$ cat config.mk
export PLATFORM = ihp-sg13g2
export DESIGN_NAME = scan_arbiter_flat
export DESIGN_NICKNAME = d
export VERILOG_FILES = /design/src/rtl/scan_arbiter_pkg.sv /design/src/rtl/scan_arbiter_if.sv /design/src/rtl/scan_addr_cnt.sv /design/src/rtl/scan_arbiter.sv /design/src/flat_wrapper.sv
export SDC_FILE = /design/constraint.sdc
export NUM_CORES = 1
export LEC_CHECK = 0
export BUFFER_PORTS_ARGS = -buffer_cell sg13g2_buf_2
export CAP_MARGIN = 10
export CORE_MARGIN = 20
export CORE_UTILIZATION = 35
export DETAILED_ROUTE_END_ITERATION = 7
export PLACE_DENSITY = 0.66
export SYNTH_ARGS = -nofsm -noshare
export SYNTH_HDL_FRONTEND = slang
export SYNTH_SLANG_ARGS = --single-unit
export TNS_END_PERCENT = 30
$ cat constraint.sdc
create_clock -name clk -period 0.87 [get_ports clk]
set_input_delay 0.0435 -clock clk [delete_from_list [all_inputs] [get_ports clk]]
set_output_delay 0.0435 -clock clk [all_outputs]
set_load 0.01 [all_outputs]
$ cat src/rtl/scan_arbiter_pkg.sv
// Shared types and defaults for the two-requester address-sweep arbiter.
package scan_arbiter_pkg;

  localparam int SIZE_DEF = 3;

  typedef enum logic [1:0] {
    IDLE  = 2'd0,
    BURST = 2'd1,
    DONE  = 2'd2
  } state_e;

  // Winner index; on a tie the requester not served last wins.
  function automatic logic rr_pick(
    input logic [1:0] req,
    input logic       last_w
  );
    if (req == 2'b11) return ~last_w;
    return req[1];
  endfunction

endpackage

$ cat src/rtl/scan_arbiter_if.sv
// Request/burst bus between requesters and the address engine.
interface scan_arbiter_if #(
  parameter int SIZE = scan_arbiter_pkg::SIZE_DEF
);

  logic [1:0]      req;
  logic [SIZE-1:0] base0;
  logic [SIZE-1:0] base1;
  logic [SIZE-1:0] len0;
  logic [SIZE-1:0] len1;
  logic            hold;
  logic [1:0]      grant;
  logic [SIZE-1:0] addr;
  logic            addr_vld;
  logic            last;
  logic            done;
  logic            busy;

  modport master (
    output req, base0, base1,
    output len0, len1, hold,
    input  grant, addr, addr_vld,
    input  last, done, busy
  );

  modport slave (
    input  req, base0, base1,
    input  len0, len1, hold,
    output grant, addr, addr_vld,
    output last, done, busy
  );

endinterface

$ cat src/rtl/scan_addr_cnt.sv
// Loadable wrapping up-counter used for burst address and offset.
module scan_addr_cnt
  import scan_arbiter_pkg::*;
#(
  parameter int SIZE = SIZE_DEF
) (
  input  logic            clk,
  input  logic            rst,
  input  logic            load_i,
  input  logic            inc_i,
  input  logic [SIZE-1:0] val_i,
  output logic [SIZE-1:0] cnt_o
);

  localparam logic [SIZE-1:0] ONE = SIZE'(1);

  logic [SIZE-1:0] cnt_q, cnt_d;

  always_comb begin
    cnt_d = cnt_q;
    if (load_i)     cnt_d = val_i;
    else if (inc_i) cnt_d = cnt_q + ONE;
  end

  always_ff @(posedge clk or negedge rst) begin
    if (!rst) cnt_q <= '0;
    else      cnt_q <= cnt_d;
  end

  assign cnt_o = cnt_q;

endmodule

$ cat src/rtl/scan_arbiter.sv
// Round-robin arbiter that grants one requester an address burst sweep.
module scan_arbiter
  import scan_arbiter_pkg::*;
#(
  parameter int SIZE = SIZE_DEF
) (
  input  logic          clk,
  input  logic          rst,
  scan_arbiter_if.slave bus
);

  localparam logic [SIZE-1:0] ZERO = '0;
  localparam logic [SIZE-1:0] ONE  = SIZE'(1);

  state_e          state_q, state_d;
  logic [1:0]      grant_q, grant_d;
  logic [SIZE-1:0] len_q, len_d;
  logic            vld_q, vld_d;
  logic            last_q, last_d;
  logic            done_q, done_d;
  logic            busy_q, busy_d;
  logic            ptr_q, ptr_d;

  logic            win;
  logic            ld, inc;
  logic [SIZE-1:0] ld_base, len_sel;
  logic [SIZE-1:0] addr, cnt;

  scan_addr_cnt #(.SIZE(SIZE)) u_addr (
    .clk    (clk),
    .rst    (rst),
    .load_i (ld),
    .inc_i  (inc),
    .val_i  (ld_base),
    .cnt_o  (addr)
  );

  scan_addr_cnt #(.SIZE(SIZE)) u_off (
    .clk    (clk),
    .rst    (rst),
    .load_i (ld),
    .inc_i  (inc),
    .val_i  (ZERO),
    .cnt_o  (cnt)
  );

  always_comb begin
    state_d = state_q;
    grant_d = grant_q;
    len_d   = len_q;
    vld_d   = 1'b0;
    last_d  = last_q;
    done_d  = 1'b0;
    ptr_d   = ptr_q;
    ld      = 1'b0;
    inc     = 1'b0;
    win     = rr_pick(bus.req, ptr_q);
    ld_base = win ? bus.base1 : bus.base0;
    len_sel = win ? bus.len1 : bus.len0;
    unique case (state_q)
      IDLE: begin
        if (|bus.req) begin
          state_d = BURST;
          grant_d = win ? 2'b10 : 2'b01;
          len_d   = len_sel;
          ld      = 1'b1;
          vld_d   = 1'b1;
          last_d  = (len_sel == ZERO);
        end
      end
      BURST: begin
        // A stall freezes everything; the shown address was consumed.
        if (!bus.hold) begin
          if (last_q) begin
            state_d = DONE;
            grant_d = 2'b00;
            last_d  = 1'b0;
            done_d  = 1'b1;
            ptr_d   = grant_q[1];
          end else begin
            inc    = 1'b1;
            vld_d  = 1'b1;
            last_d = (cnt + ONE == len_q);
          end
        end
      end
      DONE: begin
        state_d = IDLE;
      end
      default: begin
        state_d = IDLE;
      end
    endcase
    busy_d = (state_d != IDLE);
  end

  always_ff @(posedge clk or negedge rst) begin
    if (!rst) begin
      state_q <= IDLE;
      grant_q <= 2'b00;
      len_q   <= '0;
      vld_q   <= 1'b0;
      last_q  <= 1'b0;
      done_q  <= 1'b0;
      busy_q  <= 1'b0;
      ptr_q   <= 1'b1;
    end else begin
      state_q <= state_d;
      grant_q <= grant_d;
      len_q   <= len_d;
      vld_q   <= vld_d;
      last_q  <= last_d;
      done_q  <= done_d;
      busy_q  <= busy_d;
      ptr_q   <= ptr_d;
    end
  end

  assign bus.grant    = grant_q;
  assign bus.addr     = addr;
  assign bus.addr_vld = vld_q;
  assign bus.last     = last_q;
  assign bus.done     = done_q;
  assign bus.busy     = busy_q;

endmodule

$ cat src/flat_wrapper.sv
// flat-port wrapper written by rule: the top's interface ports become plain ports
module scan_arbiter_flat import scan_arbiter_pkg::*;
#(
  parameter int SIZE = SIZE_DEF
)
  (clk, rst, bus_req, bus_base0, bus_base1, bus_len0, bus_len1, bus_hold, bus_grant, bus_addr, bus_addr_vld, bus_last, bus_done, bus_busy);
  scan_arbiter_if #(.SIZE(SIZE)) bus_i ();
  input  logic clk;
  input  logic rst;
  input wire logic [$bits(bus_i.req)-1:0] bus_req;
  input wire logic [$bits(bus_i.base0)-1:0] bus_base0;
  input wire logic [$bits(bus_i.base1)-1:0] bus_base1;
  input wire logic [$bits(bus_i.len0)-1:0] bus_len0;
  input wire logic [$bits(bus_i.len1)-1:0] bus_len1;
  input wire logic [$bits(bus_i.hold)-1:0] bus_hold;
  output wire logic [$bits(bus_i.grant)-1:0] bus_grant;
  output wire logic [$bits(bus_i.addr)-1:0] bus_addr;
  output wire logic [$bits(bus_i.addr_vld)-1:0] bus_addr_vld;
  output wire logic [$bits(bus_i.last)-1:0] bus_last;
  output wire logic [$bits(bus_i.done)-1:0] bus_done;
  output wire logic [$bits(bus_i.busy)-1:0] bus_busy;
  assign bus_i.req = bus_req;
  assign bus_i.base0 = bus_base0;
  assign bus_i.base1 = bus_base1;
  assign bus_i.len0 = bus_len0;
  assign bus_i.len1 = bus_len1;
  assign bus_i.hold = bus_hold;
  assign bus_grant = bus_i.grant;
  assign bus_addr = bus_i.addr;
  assign bus_addr_vld = bus_i.addr_vld;
  assign bus_last = bus_i.last;
  assign bus_done = bus_i.done;
  assign bus_busy = bus_i.busy;
  scan_arbiter #(.SIZE(SIZE)) u_core (.clk(clk), .rst(rst), .bus(bus_i));
endmodule
; ---- Word level (Yosys, flattened, before mapping)
; Cells that the tools add are included.
[word_totals]
regBits = 18
elab_cells = 61
[classes]
n_addsub = 2
mux = 31
n_eq_ne = 6
n_bitwise = 2
reduce_logical = 10
[ops]
columns = cell, count
row1 = $mux W3, 6
row2 = $mux W1, 14
row3 = $mux W2, 7
row4 = $pmux W2 S2, 2
row5 = $add A3 B1 Y3 const B, 2
row6 = $reduce_and A3 Y1, 2
row7 = $reduce_bool A2 Y1, 3
row8 = $ne A2 B1 Y1 const B, 2
row9 = $pmux W1 S2, 2
row10 = $reduce_and A4 Y1, 1
row11 = $eq A3 B3 Y1, 1
row12 = $logic_not A3 Y1, 1
row13 = $eq A2 B1 Y1 const B, 1
row14 = $eq A2 B2 Y1 const B, 1
row15 = $logic_not A2 Y1, 1
row16 = $ne A2 B2 Y1 const B, 1
row17 = $not A1 Y1, 2
row18 = $reduce_and A2 Y1, 1
row19 = $reduce_or A2 Y1, 1

; ---- Logic depth before layout (Yosys ltp)
; Gate-level depths: netlist (run 1).
[logic_depth]
word_depth = 7
mapped_depth = 6
ltp_nobuf = 5

; ---- Hierarchy
; From an unflattened synthesis (run 1), not the netlist that was laid out.
[hier_totals]
hier_cells = 93
hier_area_um2 = 1642.0
[modules_own_cells]
columns = mod, area_each_um2, cells_per_inst, instances
row1 = scan_arbiter, 1130.3, 65, 1
row2 = scan_addr_cnt, 255.8, 14, 2

; ---- Worst setup path after synthesis (run 1)
; No wires, ideal clock.
[synth_path]
path_type = register to register
startpoint = register u_core.state_q[1]
endpoint = register u_core.u_off.cnt_q[1] (netlist: u_core.u_off.cnt_o[1])
path_stages_with_launch = 7
period_less_slack_ns = 0.920
required_ns = 0.743
slack_ns = -0.050
t_arrival_ns = 0.793
cell_sequence = dfrbpq_1 -> nand2b_2 -> or3_1 -> buf_4 -> mux2_1 -> nand2b_1 -> o21ai_1
[synth_via]
elab_chain_cells = 3
word_cells_on_any_way = 6
classes_between = eq/ne: 1 / mux: 3 / reduce/logical: 2
[synth_lines]
columns = element, line_no
row1 = "start, declared", scan_arbiter.sv:15  ; state_e state_q, state_d;
row2 = "start signal, assigned", scan_arbiter.sv:108  ; state_q <= state_d;
row3 = $eq A2 B1 Y1 or $logic_not A2 Y1 (tied branches), scan_arbiter.sv:60  ; unique case (state_q)
row4 = $mux W1, scan_arbiter.sv:60
row5 = $reduce_bool A2 Y1 (no line) or $mux W3 (tied branches), --
row6 = "end signal, assigned", scan_addr_cnt.sv:27  ; else cnt_q <= cnt_d;
row7 = "end, declared", scan_addr_cnt.sv:17  ; logic [SIZE-1:0] cnt_q, cnt_d;
; Several ways; a longest one is shown, not always the timed one.
; A chain may end at the register's enable or synchronous reset.

; ---- Worst setup path in the final report (run 1)
[layout_path]
startpoint = register u_core.state_q[1]
endpoint = register u_core.u_addr.cnt_q[2] (netlist: u_core.u_addr.cnt_o[2])
[layout_via]
elab_chain_cells = 3
word_cells_on_any_way = 6
classes_between = eq/ne: 1 / mux: 3 / reduce/logical: 2
[layout_lines]
columns = element, line_no
row1 = $eq A2 B1 Y1 or $logic_not A2 Y1 (tied branches), scan_arbiter.sv:60
row2 = $mux W1, scan_arbiter.sv:60
row3 = $reduce_bool A2 Y1 (no line) or $mux W3 (tied branches), --
row4 = "end signal, assigned", scan_addr_cnt.sv:27
row5 = "end, declared", scan_addr_cnt.sv:17
; Several ways; a longest one is shown, not always the timed one.

==> results of run 1 <==
==> synthesized netlist by cell type <==
master	count	area [µm²]
a21oi_1	4	36.3
a22oi_1	1	10.8
buf_1	1	7.26
buf_2	1	9.07
buf_4	1	14.5
dfrbpq_1	17	833
inv_1	3	16.3
mux2_1	11	200
nand2_1	9	65.3
nand2b_1	4	36.3
nand2b_2	1	14.5
nand3_1	5	45.4
nand4_1	1	10.9
nor2_1	4	29.0
nor2_2	1	10.9
nor2b_1	2	18.1
nor3_1	1	9.07
nor3_2	2	32.7
nor4_1	1	10.9
o21ai_1	10	90.7
or3_1	1	12.7
or3_2	1	14.5
xnor2_1	2	29.0
xor2_1	3	43.5
==> worst min path at each step <==
| stage | cells past startpoint | from | to |
|---|---|---|---|
| 6_report | 1 | rst | u_core.u_off.cnt_o[0]$_DFFE_PN0P_ |
| 2_1_floorplan | 0 | rst | u_core.bus.addr_vld$_DFF_PN0_ |
| 3_5_place_dp | 1 | rst | u_core.u_off.cnt_o[2]$_DFFE_PN0P_ |
| 4_1_cts | 1 | rst | u_core.u_off.cnt_o[0]$_DFFE_PN0P_ |
| 5_1_grt | 1 | rst | u_core.u_off.cnt_o[0]$_DFFE_PN0P_ |
| 3_3_place_gp | 1 | rst | u_core.u_off.cnt_o[2]$_DFFE_PN0P_ |
==> sequential cells by signal, indices dropped and copies added (netlist names) <==
name	cells
u_core.bus.addr_vld	1
u_core.bus.busy	1
u_core.bus.grant	2
u_core.bus.last	1
u_core.len_q	3
u_core.ptr_q	1
u_core.state_q	2
u_core.u_addr.cnt_o	3
u_core.u_off.cnt_o	3
==> power breakdown <==
| part | internal [mW] | switching, mW | total (mW) |
|---|---|---|---|
| registers | 1.53 | 0.165 | 1.69 |
| clock network | 0.124 | 0.180 | 0.305 |
| logic | 0.560 | 0.432 | 0.992 |
| total | 2.21 | 0.778 | 2.99 |
==> metal layers <==
| layer | track usage, % | part of all wire, % | up-vias |
|---|---|---|---|
| Metal5 | 0 | 0 | - |
| Metal4 | 0 | 0.57 | 0 |
| Metal3 | 7.03 | 48 | 4 |
| Metal1 | - | - | 408 |
| Metal2 | 10.3 | 51 | 311 |
==> cells by family (layout without fill, tap and decap cells) <==
| group | after synthesis | count (layout) | synth area share [%] |
|---|---|---|---|
| and+or+nand+nor | 33 | 33 | 19.4 |
| DFF | 17 | 17 | 52.0 |
| AOI/OAI and AO/OA | 15 | 15 | 8.61 |
| muxes | 11 | 11 | 12.5 |
| buffers and inverters | 6 | 54 | 2.95 |
| xor gates and xnor gates | 5 | 5 | 4.54 |
==> cells in the final DEF (no fill, tap or decap), types with 2 or more instances in the layout <==
cell type	synthesis	routed
a21oi_1	4	3
mux2_1	11	11
nor3_2	2	2
buf_1	1	13
dfrbpq_1	17	12
nand2b_1	4	4
nand3_1	5	5
xor2_1	3	3
dfrbpq_2	0	5
nor2b_1	2	2
inv_1	3	6
o21ai_1	10	10
buf_2	1	33
xnor2_1	2	2
nand2_1	9	8
nor2_1	4	4
==> final cells by class <==
type	instances	area share, %
sequential	17	41.1
multi-input combinational	64	36.2
timing repair buffer	43	18.9
clock buffer	5	2.22
clock inverter	3	0.798
inverter	3	0.798
==> what timing repair did <==
action / 4_1_cts / 5_1_grt
resized for setup: 3 / 6
pin swaps: 3 / 6
setup endpoints to repair: 2 / 10
endpoints found under the hold margin: 0 / 0
setup buffers: 2 / 2
==> impl_metrics.py, run 1 <==
metrics = {
    "critical_path": {
        "crit_family": "simple AND/OR/NAND/NOR gates",
        "critPathSlowestCell": "dfrbpq_2",
        "r2r_setup_slack_ns": 0.0005,
        "worstPathMaxFanout": 4,
        "critPathCapture": "u_core.u_addr.cnt_o[2]$_DFFE_PN0P_",
        "r2r_end": "u_core.u_addr.cnt_o[2]$_DFFE_PN0P_",
        "reg2reg_from": "u_core.state_q[1]$_DFF_PN0_",
        "crit_type": "register to register",
        "worst_setup_path_end_kind": "register",
        "worstPathCellList": "nand2b_2 -> nor3_2 -> nand3_1 -> xor2_1 -> a21oi_1",
        "slowest_delay_ns": 0.20,
        "reg2reg_depth": 5,
        "critical_path_depth": 5,
        "crit_path_start": "u_core.state_q[1]$_DFF_PN0_",
        "required_ns": 0.94,
        "cp.buffers_inverters": 0,
        "cp-start-kind": "register",
        "arrival_ns": 0.94,
    },
    "synthesis": {
        "synthDistinctLibCells": 24,
        "ys_seq_area_share_pct": 52.0,
        "synth_nets": 104,
        "ys_warn_count": 1,
        "ys_seq_elements": 17,
        "syn_area_per_cell_um2": 18.4,
        "synthCells": 87,
        "syn_area_um2": 1600,
    },
    "sta": {
        "timing.final.ws_setup_ns": 0.000512,
        "rsz0062_at_grt": "true",
        "setup-violations-final": 0,
        "worstMarginPinSlew_ns": 0.239,
        "drv_fanout": 0,
        "slew_viol_final": 0,
        "fin_setup_tns_ns": 0,
        "fin_crit_ns": 0.869,
        "finalClockSkew_ns": 0.00450,
        "timing.hold.ws_ns": 0.0570,
        "relSlewSlack_pct": 90.5,
        "final.period_utilization_pct": 99.9,
        "final_hold_viol_count": 0,
        "fmax_ghz": 1.15,
    },
    "finish": {
        "area_growth_pct": 27.9,
        "multi_input_area_um2": 740,
        "n_fill_cell": 277,
        "diodes": 0,
        "final_cells": 135,
        "drive_above_1_share_pct": 35.6,
        "final_cell_area_um2": 2050,
        "seq_area_um2": 842,
        "layout.nets": 151,
        "fin_util_pct": 47.4,
    },
    "global_route": {
        "grt_pass1_vias": 772,
        "grtUsageTotal_pct": 4.24,
        "grt_max_degree": 9,
        "grt_overflow_total": 0,
        "grt_pass1_wl_mm": 4.99,
        "antenna_found_initial": 0,
    },
    "routing": {
        "metal2_length_mm": 1.61,
        "firstDrtPassIters": 4,
        "ant_nets": 0,
        "wl_metal3_mm": 1.53,
        "routed_wl_mm": 3.16,
        "via_per_inst": 5.36,
        "dr_wl_metal4_um": 18,
        "drtIter0Drc": 43,
        "routedWlPerCell_um": 23.4,
        "vias": 723,
        "drc": 0,
    },
    "power": {
        "p_leak_nw": 149,
        "finalPower_mw": 2.99,
        "power.density_nw_per_um2": 1460,
        "ir_worst_vdd_mv": 9.30,
    },
    "place": {
        "dp_slack_ns": -0.00600,
        "io_buffers": 25,
        "hpwl_mm": 2.46,
        "dp_cells": 123,
        "post_dp_cell_area_um2": 1930,
        "gp_congestion": 0.564,
    },
    "die": {
        "start_util_pct": 37.1,
        "boundaryPins": 26,
        "core_um2": 4320,
        "n_tap_cell": 0,
        "dieArea_um2": 11600,
        "die_w_um": 108,
        "fp-row-count": 17,
        "die_y_um": 108,
    },
    "status": {
        "status": "finished, final reports clean",
    },
    "clock_network": {
        "cts_tree": "done",
        "cts_root_buffer": "buf_2",
        "clockBufferDepth": 2,
        "hold_buffers": 0,
        "path_clk_slew_ns": 0.06,
        "htreeDepth": 2,
        "cts_buffers": 5,
        "clk_latency_ns": 0.19,
        "cts_sinks": 17,
    },
    "job": {
        "maxCapViolCount": 0,
    },
    "min_path": {
        "hold_class": "input port to asynchronous set/reset pin",
    },
}
No activity file was read; power rests on OpenSTA's default activity.
==> run 2: changes to the inputs <==
--- a/config.mk
+++ b/config.mk
@@ -9,6 +9,7 @@
 export CAP_MARGIN = 10
 export CORE_MARGIN = 20
 export CORE_UTILIZATION = 35
+export CTS_BUF_LIST = sg13g2_buf_8
 export DETAILED_ROUTE_END_ITERATION = 7
 export PLACE_DENSITY = 0.66
 export SYNTH_ARGS = -nofsm -noshare
==> impl_metrics.py, run 2 (same netlist as run 1, synthesis figures left out) <==
metrics = {
    "critical_path": {
        "worst_setup_path_end_kind": "register",
        "crit_type": "register to register",
        "slowest_delay_ns": 0.19,
        "cp-start-kind": "register",
        "arrival_ns": 0.88,
        "critPathSlowestCell": "dfrbpq_2",
        "reg2reg_depth": 5,
        "r2r_setup_slack_ns": 0.01,
        "worstPathCellList": "nand2b_2 -> nor3_2 -> nand3_1 -> xor2_1 -> a21oi_1",
        "required_ns": 0.89,
        "r2r_end": "u_core.u_addr.cnt_o[2]$_DFFE_PN0P_",
        "worstPathMaxFanout": 4,
        "reg2reg_from": "u_core.state_q[1]$_DFF_PN0_",
    },
    "power": {
        "p_leak_nw": 149,
        "netSwitchingFraction_pct": 24.5,
        "combinationalPowerShare_pct": 29.2,
        "p_seq_share_pct": 51.1,
        "intPower_mw": 2.53,
        "p_sw_mw": 0.820,
        "finalPower_mw": 3.35,
        "clockPowerShare_pct": 19.7,
        "power.density_nw_per_um2": 1590,
        "ir_worst_vdd_mv": 13.0,
    },
    "die": {
        "die_w_um": 108,
        "core_um2": 4320,
        "dieArea_um2": 11600,
        "boundaryPins": 26,
        "start_util_pct": 37.1,
        "die_y_um": 108,
        "n_tap_cell": 0,
        "fp-row-count": 17,
    },
    "routing": {
        "firstDrtPassIters": 3,
        "metal2_length_mm": 1.57,
        "dr_wl_metal4_um": 26,
        "drc": 0,
        "drtIter0Drc": 42,
        "vias": 739,
        "ant_nets": 0,
        "routedWlPerCell_um": 23.8,
        "wl_metal3_mm": 1.57,
        "routed_wl_mm": 3.16,
        "via_per_inst": 5.56,
    },
    "place": {
        "gp_congestion": 0.564,
        "io_buffers": 25,
        "dp_cells": 123,
        "hpwl_mm": 2.46,
    },
    "global_route": {
        "grtUsageTotal_pct": 4.31,
        "grt_pass1_vias": 772,
        "grt_overflow_total": 0,
        "grt_pass1_wl_mm": 5.03,
        "antenna_found_initial": 0,
        "grt_max_degree": 9,
    },
    "finish": {
        "mostFrequentLayoutCell": "buf_2",
        "layout.nets": 149,
        "final_cell_mix": "29 x buf_2, 11 x mux2_1, 11 x dfrbpq_1",
        "area_growth_pct": 31.7,
        "seq_area_um2": 844,
        "fin_util_pct": 48.8,
        "multi_input_area_um2": 740,
        "drive_above_1_share_pct": 37.6,
        "n_fill_cell": 265,
        "final_cells": 133,
        "diodes": 0,
    },
    "clock_network": {
        "clk_latency_ns": 0.14,
        "cts_buffers": 5,
        "htreeDepth": 2,
        "cts_sinks": 17,
        "clockBufferDepth": 2,
        "cts_tree": "done",
        "cts_root_buffer": "buf_8",
        "hold_buffers": 0,
        "path_clk_slew_ns": 0.03,
    },
    "status": {
        "status": "finished, final reports clean",
    },
    "sta": {
        "relSlewSlack_pct": 90.5,
        "fin_crit_ns": 0.860,
        "final.period_utilization_pct": 98.9,
        "final_hold_viol_count": 0,
        "slew_viol_final": 0,
        "finalClockSkew_ns": 0.00127,
        "worstMarginPinSlew_ns": 0.239,
        "fin_setup_tns_ns": 0,
        "rsz0062_at_grt": "true",
        "drv_fanout": 0,
        "fmax_ghz": 1.16,
        "setup-violations-final": 0,
    },
    "min_path": {
        "hold_class": "input port to asynchronous set/reset pin",
    },
    "job": {
        "maxCapViolCount": 0,
    },
}
-- run 2: timing repair --
item / in CTS / in global routing
resized for setup: 3 / 8
setup buffers: 1 / 1
hold endpoints to repair: 0 / 0
setup endpoints to repair: 1 / 10
pin swaps: 3 / 7
-- run 2: cell type report --
class                   count  area share, %
multi-input cells          64           35.1
clock inverters             3          0.775
clock buffers               5           5.59
inverters                   3          0.775
flip-flops and latches     17           40.0
repair buffers             41           17.7
-- run 2: through the flow --
stage / area [µm²] / hold WS [ns] / setup WS [ns]
after floorplan: 1600 / 0.141 / -0.0238
after global placement: 1930 / 0.254 / 0.0207
after detailed placement: 1930 / 0.254 / -0.00600
after CTS: 2080 / 0.104 / 0.00160
after global routing: 2110 / 0.108 / -0.0419
final: 2110 / 0.111 / 0.00970
-- run 2: routing by layer --
layer | GRT usage, % | share of wire [%] | up-vias
Metal1 | - | - | 405
Metal2 | 10.1 | 50 | 328
Metal3 | 7.45 | 50 | 6
Metal4 | 0 | 0.82 | 0
Metal5 | 0 | 0 | -
-- run 2: how the worst max path moves through the flow --
| stage | slack [ns] | end | depth (start not counted) | from |
|---|---|---|---|---|
| after floorplan | -0.02 | u_core.u_off.cnt_o[1]$_DFFE_PN0P_ | 6 | u_core.state_q[1]$_DFF_PN0_ |
| after detailed placement | -0.006 | u_core.bus.last$_DFFE_PN0P_ | 5 | u_core.u_off.cnt_o[2]$_DFFE_PN0P_ |
| final | 0.01 | u_core.u_addr.cnt_o[2]$_DFFE_PN0P_ | 5 | u_core.state_q[1]$_DFF_PN0_ |
| after global placement | 0.02 | u_core.bus.last$_DFFE_PN0P_ | 6 | u_core.ptr_q$_DFFE_PN1P_ |
| after global routing | -0.04 | u_core.bus.last$_DFFE_PN0P_ | 6 | u_core.ptr_q$_DFFE_PN1P_ |
| after CTS | 0.002 | u_core.u_addr.cnt_o[2]$_DFFE_PN0P_ | 5 | u_core.state_q[1]$_DFF_PN0_ |
-- run 2: worst max-delay path: cells and delay by family (launching register included) --
family,cells,cell delay [ns]
DFF,1,0.19
xor gates and xnor gates,1,0.12
and+or+nand+nor,3,0.38
AOI/OAI and AO/OA,1,0.06
-- run 2: power groups by stage --
stage | Clock (mW) | Sequential (mW) | Combinational (mW)
after detailed placement | 0 | 1.70 | 0.944
after CTS | 0.674 | 1.70 | 0.969
after floorplan | 0 | 1.70 | 0.590
after global routing | 0.713 | 1.75 | 1.10
after global placement | 0 | 1.69 | 0.920
final | 0.658 | 1.71 | 0.978
==> run 3: changes to the inputs <==
--- a/config.mk
+++ b/config.mk
@@ -7,11 +7,11 @@
 export LEC_CHECK = 0
 export BUFFER_PORTS_ARGS = -buffer_cell sg13g2_buf_2
 export CAP_MARGIN = 10
-export CORE_MARGIN = 20
-export CORE_UTILIZATION = 35
+export CORE_AREA = 20 20 83 86
 export CTS_BUF_LIST = sg13g2_buf_8
 export DETAILED_ROUTE_END_ITERATION = 7
-export PLACE_DENSITY = 0.66
+export DIE_AREA = 0 0 103 106
+export PLACE_DENSITY = 0.75
 export SYNTH_ARGS = -nofsm -noshare
 export SYNTH_HDL_FRONTEND = slang
 export SYNTH_SLANG_ARGS = --single-unit
==> constraint.sdc (replaced) <==
create_clock -name clk -period 0.87 [get_ports clk]
set_input_delay 0.174 -clock clk [delete_from_list [all_inputs] [get_ports clk]]
set_output_delay 0.174 -clock clk [all_outputs]
set_load 0.01 [all_outputs]
==> impl_metrics.py, run 3 (same netlist as run 1, synthesis figures left out) <==
metrics = {
    "routing": {
        "ant_nets": 0,
        "routed_wl_mm": 3.28,
        "firstDrtPassIters": 4,
        "metal2_length_mm": 2.09,
        "dr_wl_metal4_um": 21,
        "via_per_inst": 5.41,
        "drc": 0,
        "routedWlPerCell_um": 24.3,
        "vias": 730,
        "drtIter0Drc": 35,
        "wl_metal3_mm": 1.17,
    },
    "power": {
        "netSwitchingFraction_pct": 25.1,
        "ir_worst_vdd_mv": 22.0,
        "p_seq_share_pct": 50.7,
        "combinationalPowerShare_pct": 29.9,
        "p_sw_mw": 0.842,
        "finalPower_mw": 3.36,
        "p_leak_nw": 118,
        "intPower_mw": 2.51,
        "clockPowerShare_pct": 19.4,
        "power.density_nw_per_um2": 1600,
    },
    "status": {
        "status": "complete, but fails checks",
        "violations": "negative setup slack",
    },
    "sta": {
        "fmax_ghz": 1.12,
        "slew_viol_final": 0,
        "fin_crit_ns": 0.889,
        "final_hold_viol_count": 0,
        "setup-violations-final": 1,
        "drv_fanout": 0,
        "rsz0062_at_grt": "true",
        "relSlewSlack_pct": 93.3,
        "timing.final.ws_setup_ns": -0.0191,
        "finalClockSkew_ns": 0.00271,
        "final.period_utilization_pct": 102,
        "worstMarginPinSlew_ns": 0.168,
    },
    "critical_path": {
        "worst_setup_path_end_kind": "register",
        "arrival_ns": 0.91,
        "critical_path_depth": 5,
        "r2r_end": "u_core.u_addr.cnt_o[2]$_DFFE_PN0P_",
        "reg2reg_depth": 5,
        "crit_family": "simple AND/OR/NAND/NOR gates",
        "crit_path_start": "u_core.state_q[1]$_DFF_PN0_",
        "critPathSlowestCell": "dfrbpq_2",
        "cp.buffers_inverters": 0,
        "worstPathCellList": "nand2b_2 -> nor3_2 -> nand3_1 -> xor2_1 -> a21oi_1",
        "cp-start-kind": "register",
        "slowest_delay_ns": 0.18,
        "reg2reg_from": "u_core.state_q[1]$_DFF_PN0_",
        "r2r_setup_slack_ns": -0.02,
        "required_ns": 0.89,
        "critPathCapture": "u_core.u_addr.cnt_o[2]$_DFFE_PN0P_",
        "worstPathMaxFanout": 4,
        "crit_type": "register to register",
    },
    "die": {
        "core_um2": 3770,
        "boundaryPins": 26,
        "dieArea_um2": 10900,
        "fp-row-count": 16,
        "n_tap_cell": 0,
        "die_w_um": 103,
        "die_y_um": 106,
        "start_util_pct": 42.4,
    },
    "global_route": {
        "grtUsageTotal_pct": 4.52,
        "antenna_found_initial": 0,
        "grt_pass1_wl_mm": 5.13,
        "grt_pass1_vias": 753,
        "grt_overflow_total": 0,
        "grt_max_degree": 9,
    },
    "clock_network": {
        "clockBufferDepth": 2,
        "htreeDepth": 2,
        "cts_buffers": 5,
        "cts_sinks": 17,
        "path_clk_slew_ns": 0.03,
        "hold_buffers": 0,
        "cts_root_buffer": "buf_8",
        "cts_tree": "done",
        "clk_latency_ns": 0.14,
    },
    "finish": {
        "layout.nets": 151,
        "final_cells": 135,
        "diodes": 0,
        "area_growth_pct": 31.1,
        "mostFrequentLayoutCell": "buf_2",
        "drive_above_1_share_pct": 36.3,
        "final_cell_mix": "31 x buf_2, 13 x dfrbpq_1, 11 x mux2_1, 11 x buf_1, 10 x o21ai_1",
    },
    "place": {
        "hpwl_mm": 2.60,
        "io_buffers": 25,
        "dp_cells": 124,
        "gp_congestion": 0.536,
        "dp_slack_ns": -0.0790,
    },
    "min_path": {
        "hold_class": "input port to asynchronous set/reset pin",
    },
    "job": {
        "maxCapViolCount": 0,
    },
}
==> run 3: cell count changes in the layout (fill, tap and decap cells not counted) <==
| cell | before | now |
|---|---|---|
| dfrbpq_1 | 11 | 13 |
| a21oi_1 | 3 | 4 |
| nor2_2 | 1 | 3 |
| nor4_1 | 0 | 1 |
| a21oi_2 | 1 | 0 |
| nor2_1 | 4 | 2 |
| dfrbpq_2 | 6 | 4 |
| nor4_2 | 1 | 0 |
| buf_8 | 6 | 5 |
| buf_1 | 10 | 11 |
| buf_2 | 29 | 31 |
==> run 3: layout make-up <==
cell class | count | area, µm²
Inverter | 3 | 16.3
Sequential cell | 17 | 840
Clock inverter | 3 | 16.3
Multi-Input combinational cell | 64 | 731
Clock buffer | 5 | 118
Fill cell | 215 | 1680
Timing Repair Buffer | 43 | 376
==> run 3: worst reg2reg max path: cells and delay by family, from the launching register on <==
kind	cells	stage delay, ns
AND/OR/NAND/NOR	3	0.40
flip-flops	1	0.18
XOR/XNOR	1	0.12
AO/OA/AOI/OAI	1	0.08
==> run 3: metal layers <==
layer	global-route usage, %	part of all wire, %
Metal2	13.6	64
Metal3	5.73	36
Metal4	0	0.64
Metal5	0	0
==> run 3: through the flow <==
step           util, %  TNS [ns]  hold WS (ns)  instance area, µm²
2_1_floorplan        -   -0.0285         0.264                1600
4_1_cts           55.0   -0.0109         0.217                2080
3_3_place_gp      51.0    -0.330         0.278                1920
3_5_place_dp      51.0    -0.479         0.285                1920
5_1_grt           55.6    -0.446         0.214                2100
6_report          55.6   -0.0191         0.220                2100
==> run 3: timing repair <==
item / in CTS / in global routing
pin swaps: 2 / 3
setup buffers: 1 / 2
endpoints found under the setup margin: 6 / 11
gates resized for setup: 5 / 2
==> run 3: power by group through the flow <==
stage                     clock network, mW  registers, mW  logic (mW)
after global routing                  0.692           1.74        1.11
final                                 0.651           1.70        1.00
after detailed placement                  0           1.70       0.957
after floorplan                           0           1.70       0.590
after global placement                    0           1.69       0.918
after CTS                             0.663           1.71       0.986
==> run 3: worst min path at each step <==
stage                                    start                                  to  slack, ns
4_1_cts                                    rst  u_core.u_addr.cnt_o[1]$_DFFE_PN0P_       0.22
2_1_floorplan         u_core.ptr_q$_DFFE_PN1P_            u_core.ptr_q$_DFFE_PN1P_       0.26
3_3_place_gp          u_core.ptr_q$_DFFE_PN1P_            u_core.ptr_q$_DFFE_PN1P_       0.28
5_1_grt                                    rst  u_core.u_addr.cnt_o[1]$_DFFE_PN0P_       0.21
6_report                                   rst  u_core.u_addr.cnt_o[1]$_DFFE_PN0P_       0.22
3_5_place_dp   u_core.bus.grant[0]$_DFFE_PN0P_     u_core.bus.grant[0]$_DFFE_PN0P_       0.29
